File: src/rtl/siganfu_target_lock.sv
// Target acquisition/lock FSM feeding the machine-gun controller: qualifies radar
// frames, runs the IFF handshake, and holds lock through short dropouts.
module siganfu_target_lock #(
  parameter int ACQ_HITS     = 4,
  parameter int COAST_MISSES = 3,
  parameter int IFF_TIMEOUT  = 16,
  parameter int MAX_RANGE    = 200
) (
  input  logic       sysclk,
  input  logic       reboot_n,
  input  logic       contact_valid,
  input  logic       contact_present,
  input  logic [7:0] contact_range,
  input  logic       lock_release,
  input  logic       iff_ack,
  input  logic       iff_friend,
  output logic       target_locked,
  output logic       is_enemy,
  output logic [2:0] lock_state,
  output logic       iff_query,
  output logic [7:0] locked_range,
  output logic       lost_pulse
);

  typedef enum logic [2:0] {
    ST_SEARCH      = 3'd0,
    ST_TRACK       = 3'd1,
    ST_INTERROGATE = 3'd2,
    ST_LOCKED      = 3'd3,
    ST_COAST       = 3'd4,
    ST_FRIEND      = 3'd5
  } state_e;

  localparam logic [3:0] ACQ_C     = 4'(ACQ_HITS);
  localparam logic [3:0] COAST_C   = 4'(COAST_MISSES);
  localparam logic [7:0] TIMEOUT_C = 8'(IFF_TIMEOUT - 1);
  localparam logic [7:0] RANGE_C   = 8'(MAX_RANGE);

  state_e     state_q, state_d;
  logic [3:0] hit_cnt_q, hit_cnt_d;
  logic [3:0] miss_cnt_q, miss_cnt_d;
  logic [7:0] iff_cnt_q, iff_cnt_d;
  logic [7:0] locked_range_q, locked_range_d;
  logic       iff_query_q, iff_query_d;
  logic       lost_pulse_q, lost_pulse_d;
  logic       target_locked_q, target_locked_d;
  logic       is_enemy_q, is_enemy_d;

  logic hit;
  logic miss;

  assign hit  = contact_valid & contact_present & (contact_range <= RANGE_C);
  assign miss = contact_valid & ~hit;

  always_comb begin
    // NOTE: every variable gets a default before any branch so no path infers a latch.
    state_d        = state_q;
    hit_cnt_d      = hit_cnt_q;
    miss_cnt_d     = miss_cnt_q;
    iff_cnt_d      = iff_cnt_q;
    locked_range_d = locked_range_q;
    iff_query_d    = 1'b0;
    lost_pulse_d   = 1'b0;

    if (lock_release) begin
      state_d    = ST_SEARCH;
      hit_cnt_d  = '0;
      miss_cnt_d = '0;
      iff_cnt_d  = '0;
    end else begin
      unique case (state_q)
        ST_SEARCH: begin
          if (hit) begin
            state_d        = ST_TRACK;
            hit_cnt_d      = 4'd1;
            locked_range_d = contact_range;
          end
        end

        ST_TRACK: begin
          if (hit) begin
            locked_range_d = contact_range;
            if (hit_cnt_q + 4'd1 == ACQ_C) begin
              state_d     = ST_INTERROGATE;
              hit_cnt_d   = '0;
              iff_cnt_d   = '0;
              iff_query_d = 1'b1;
            end else begin
              hit_cnt_d = hit_cnt_q + 4'd1;
            end
          end else if (miss) begin
            state_d   = ST_SEARCH;
            hit_cnt_d = '0;
          end
        end

        // A miss beats a same-cycle ack: the contact is gone, so its verdict is moot.
        ST_INTERROGATE: begin
          iff_cnt_d = iff_cnt_q + 8'd1;
          if (miss) begin
            state_d   = ST_SEARCH;
            iff_cnt_d = '0;
          end else if (iff_ack) begin
            state_d    = iff_friend ? ST_FRIEND : ST_LOCKED;
            iff_cnt_d  = '0;
            miss_cnt_d = '0;
          end else if (iff_cnt_q == TIMEOUT_C) begin
            state_d   = ST_SEARCH;
            iff_cnt_d = '0;
          end
        end

        ST_LOCKED: begin
          if (hit) begin
            locked_range_d = contact_range;
            miss_cnt_d     = '0;
          end else if (miss) begin
            if (COAST_C == 4'd1) begin
              state_d      = ST_SEARCH;
              miss_cnt_d   = '0;
              lost_pulse_d = 1'b1;
            end else begin
              state_d    = ST_COAST;
              miss_cnt_d = 4'd1;
            end
          end
        end

        ST_COAST: begin
          if (hit) begin
            state_d        = ST_LOCKED;
            locked_range_d = contact_range;
            miss_cnt_d     = '0;
          end else if (miss) begin
            if (miss_cnt_q + 4'd1 == COAST_C) begin
              state_d      = ST_SEARCH;
              miss_cnt_d   = '0;
              lost_pulse_d = 1'b1;
            end else begin
              miss_cnt_d = miss_cnt_q + 4'd1;
            end
          end
        end

        ST_FRIEND: begin
          if (miss) begin
            state_d = ST_SEARCH;
          end
        end

        default: begin
          state_d    = ST_SEARCH;
          hit_cnt_d  = '0;
          miss_cnt_d = '0;
          iff_cnt_d  = '0;
        end
      endcase
    end

    // Outputs decode the next state so they change on the same edge as lock_state.
    target_locked_d = (state_d == ST_LOCKED) || (state_d == ST_COAST);
    is_enemy_d      = (state_d == ST_LOCKED) || (state_d == ST_COAST);
  end

  always_ff @(posedge sysclk) begin
    if (!reboot_n) begin
      // NOTE: locked_range is reset too; the gun controller must never see a stale range after reboot.
      state_q         <= ST_SEARCH;
      hit_cnt_q       <= '0;
      miss_cnt_q      <= '0;
      iff_cnt_q       <= '0;
      locked_range_q  <= '0;
      iff_query_q     <= 1'b0;
      lost_pulse_q    <= 1'b0;
      target_locked_q <= 1'b0;
      is_enemy_q      <= 1'b0;
    end else begin
      // NOTE: non-blocking so every register samples the pre-edge value of its neighbours.
      state_q         <= state_d;
      hit_cnt_q       <= hit_cnt_d;
      miss_cnt_q      <= miss_cnt_d;
      iff_cnt_q       <= iff_cnt_d;
      locked_range_q  <= locked_range_d;
      iff_query_q     <= iff_query_d;
      lost_pulse_q    <= lost_pulse_d;
      target_locked_q <= target_locked_d;
      is_enemy_q      <= is_enemy_d;
    end
  end

  assign target_locked = target_locked_q;
  assign is_enemy      = is_enemy_q;
  assign lock_state    = state_q;
  assign iff_query     = iff_query_q;
  assign locked_range  = locked_range_q;
  assign lost_pulse    = lost_pulse_q;

endmodule

File: config.mk
export PLATFORM = ihp-sg13g2
export DESIGN_NAME = siganfu_target_lock
export DESIGN_NICKNAME = d
export VERILOG_FILES = /design/src/rtl/siganfu_target_lock.sv
export SDC_FILE = /design/constraint.sdc
export NUM_CORES = 1
export LEC_CHECK = 0
export ABC_AREA = 1
export CAP_MARGIN = 20
export CORE_MARGIN = 25
export CORE_UTILIZATION = 56
export DETAILED_ROUTE_END_ITERATION = 16
export DONT_BUFFER_PORTS = 1
export GPL_TIMING_DRIVEN = 0
export HOLD_SLACK_MARGIN = 0.05
export PLACE_DENSITY = 0.77
export SLEW_MARGIN = 20
export SYNTH_ARGS = -nofsm -noshare
export SYNTH_HDL_FRONTEND = slang
export SYNTH_SLANG_ARGS = --single-unit
File: constraint.sdc
create_clock -name sysclk -period 1 [get_ports sysclk]
set_input_delay 0.15 -clock sysclk [delete_from_list [all_inputs] [get_ports sysclk]]
set_output_delay 0.15 -clock sysclk [all_outputs]
set_load 0.005 [all_outputs]
==> flow_summary.toml <==
[place]
gp_congestion = 0.506
place_inst = 272
hpwl_um = 4280
dp_slack_ns = -0.498
port_buffers = 0

[sta]
fmax_mhz = 853
slew_violations = 0
fin_ws_ns = -0.172
grt_setup_unrepaired = "yes"
fin_crit_ns = 1.17
maxSlewHeadroom_pct = 91.7
fin_crit_sh_pct = 117
hold_violations = 0
setup_viol = 27
fin_skew_ns = 0.00965
worst_pin_slew_ns = 0.208
drv_fanout = 0

[grt]
grt-ovfl-total = 0
antenna_found_initial = 0
grt_pass1_wl_um = 9910
grtUsageTotal_pct = 5.85
grt_max_degree = 10
grt_pass1_vias = 1627

[run]
drv_cap = 0

[drt]
vias = 1736
route.detailed.drc = 0
routed.top_layer = "Metal5"
viasPerCell = 5.34
wl_metal3_um = 2420
routed_wl_um = 6430
ant_nets = 0
avgRoutedWirePerCell_um = 19.8
metal4_length_um = 318
wl_metal2_um = 3680
drt_iter0_drc = 78
firstDrtPassIters = 4

[worst_setup_path]
worstPathRequired_ns = 1.09
critPathLaunchType = "flop"
worstPathArrival_ns = 1.26
crit_fanout = 7
end_kind = "flop"
critPathKind = "reg2reg"

[clock_tree]
htree_num_levels = 3
cts-root-buf = "buf_4"
clk_latency_ns = 0.23
cts_buffers = 9
cts_tree = "done"
clkSinkCount = 30
clock_path_buffers = 2
clkTransAtPathRegs_ns = 0.04

[cells_and_area]
fillers = 230
nets = 336
area_growth_pct = 32.7
instances_no_fill = 325
seqCellArea_um2 = 1480
antenna_cells = 0
multi_input_area_um2 = 1570
drive_above_1_share_pct = 26.2

[yosys]
synth_top_area_share_pct = 46.5
synth_area_um2 = 3160
yosysTopAreaCell = "dfrbpq_1"
ys_warn_count = 1
synth_cells = 238
syn_area_per_cell_um2 = 13.3
synth.area.top_cells = "dfrbpq_1 (47%), nor2_1 (9.2%), nand2_1 (7.1%)"
synthTopCellsByCount = "nor2_1 (40), inv_1 (38), nand2_1 (31)"
yosysMostFrequentCell = "nor2_1"
ys_ff_latch = 30
seq_area_frac_synth_pct = 46.5
ys.flop_type = "dfrbpq_1"
yosysUniqueCellTypes = 25

[min_path]
hold_class = "in2reg"

[floorplanning]
core_um2 = 5340
die_h_um = 125
die_area_um2 = 15700
num_rows = 19
die_w_um = 125
n_tap_cell = 0
io_pins = 30
start_util_pct = 59.1

[power]
total_power_mw = 2.47
ir_drop_v = 0.00478
power_density_nw_per_um2 = 588
power_leakage_nw = 95.6

[run_status]
status = "finished, violations left"
violations = "negative setup slack"
-- flip-flops by register name, summed over array words and instances (netlist names) --
signal and count:
locked_range 8, is_enemy 1, lock_state 3, miss_cnt_q 4, iff_query 1, iff_cnt_q 8, hit_cnt_q 4, lost_pulse 1
-- worst max-delay path, cell delays in order (launching register included) --
cell and delay [ns]:
dfrbpq_2 0.20, buf_8 0.08, buf_16 0.07, inv_4 0.02, nor3_2 0.12, inv_2 0.06, nor2_2 0.10, buf_2 0.10
nor4_2 0.04, nand2_2 0.05, buf_2 0.10, nand2_2 0.04, a22oi_1 0.06
-- metal layers --
layer / GRT usage [%] / vias up
Metal1: - / 917
Metal2: 16.4 / 750
Metal3: 7.79 / 67
Metal4: 0.237 / 2
Metal5: 0 / -
-- cell type report --
type,instances,area share (%)
plain buffers,6,1.90
clock buffers,13,3.81
clock inverters,2,0.260
inverters,40,5.76
multi-input cells,161,37.6
flip-flops and latches,30,35.3
tie cells,30,5.19
repair buffers,43,10.2
-- cell usage in the layout (no fill, tap or decap), types with 4 or more instances in the layout --
cell	netlist	layout
a22oi_1	6	6
nand3_1	14	14
inv_1	38	31
nand2_1	31	18
buf_4	0	10
nand2_2	4	17
nand2b_1	4	4
a21oi_1	21	14
o21ai_1	17	17
tiehi	1	30
buf_1	2	40
nor3_2	2	5
inv_2	2	10
dfrbpq_1	30	25
buf_2	4	6
a21oi_2	0	7
dfrbpq_2	0	5
nor2_1	40	27
nor2_2	4	17
-- what timing repair did --
item                                    4_1_cts  5_1_grt
gates resized for setup                      47       11
endpoints found under the setup margin       29       29
hold endpoints to repair                      1        1
setup buffers                                25       14
pin swaps                                    25       17
-- kinds of logic after synthesis --
logic type	synth area share, %
AO/OA/AOI/OAI	13.4
XOR/XNOR	1.84
buffers and inverters	8.62
flip-flops	46.5
other	0.230
AND/OR/NAND/NOR	29.4
-- power by group --
group	switching, mW	internal [mW]
registers	0.00966	1.65
clock network	0.304	0.379
logic	0.0789	0.0494
total	0.392	2.07
-- per-stage QoR --
stage	hold WS [ns]	TNS (ns)	utilization, %	cell area, µm²
2_1_floorplan	0.265	-0.296	-	3410
3_3_place_gp	0.278	-3.63	63.9	3410
3_5_place_dp	0.281	-9.14	64.6	3450
4_1_cts	0.0257	-1.93	75.3	4020
5_1_grt	0.0500	-5.39	78.4	4190
6_report	0.0744	-2.79	78.4	4190
-- final timing paths --
kind	to	cells past startpoint	slack, ns	start
setup / recovery	miss_cnt_q[1]	12	-0.17	lock_state[1]
hold / removal	locked_range[7]	2	0.07	contact_range[7]
setup reg to reg	miss_cnt_q[1]	12	-0.17	lock_state[1]
hold reg to reg	locked_range[5]	2	0.30	locked_range[5]
Note: power is estimated with default switching activity, not from simulation.
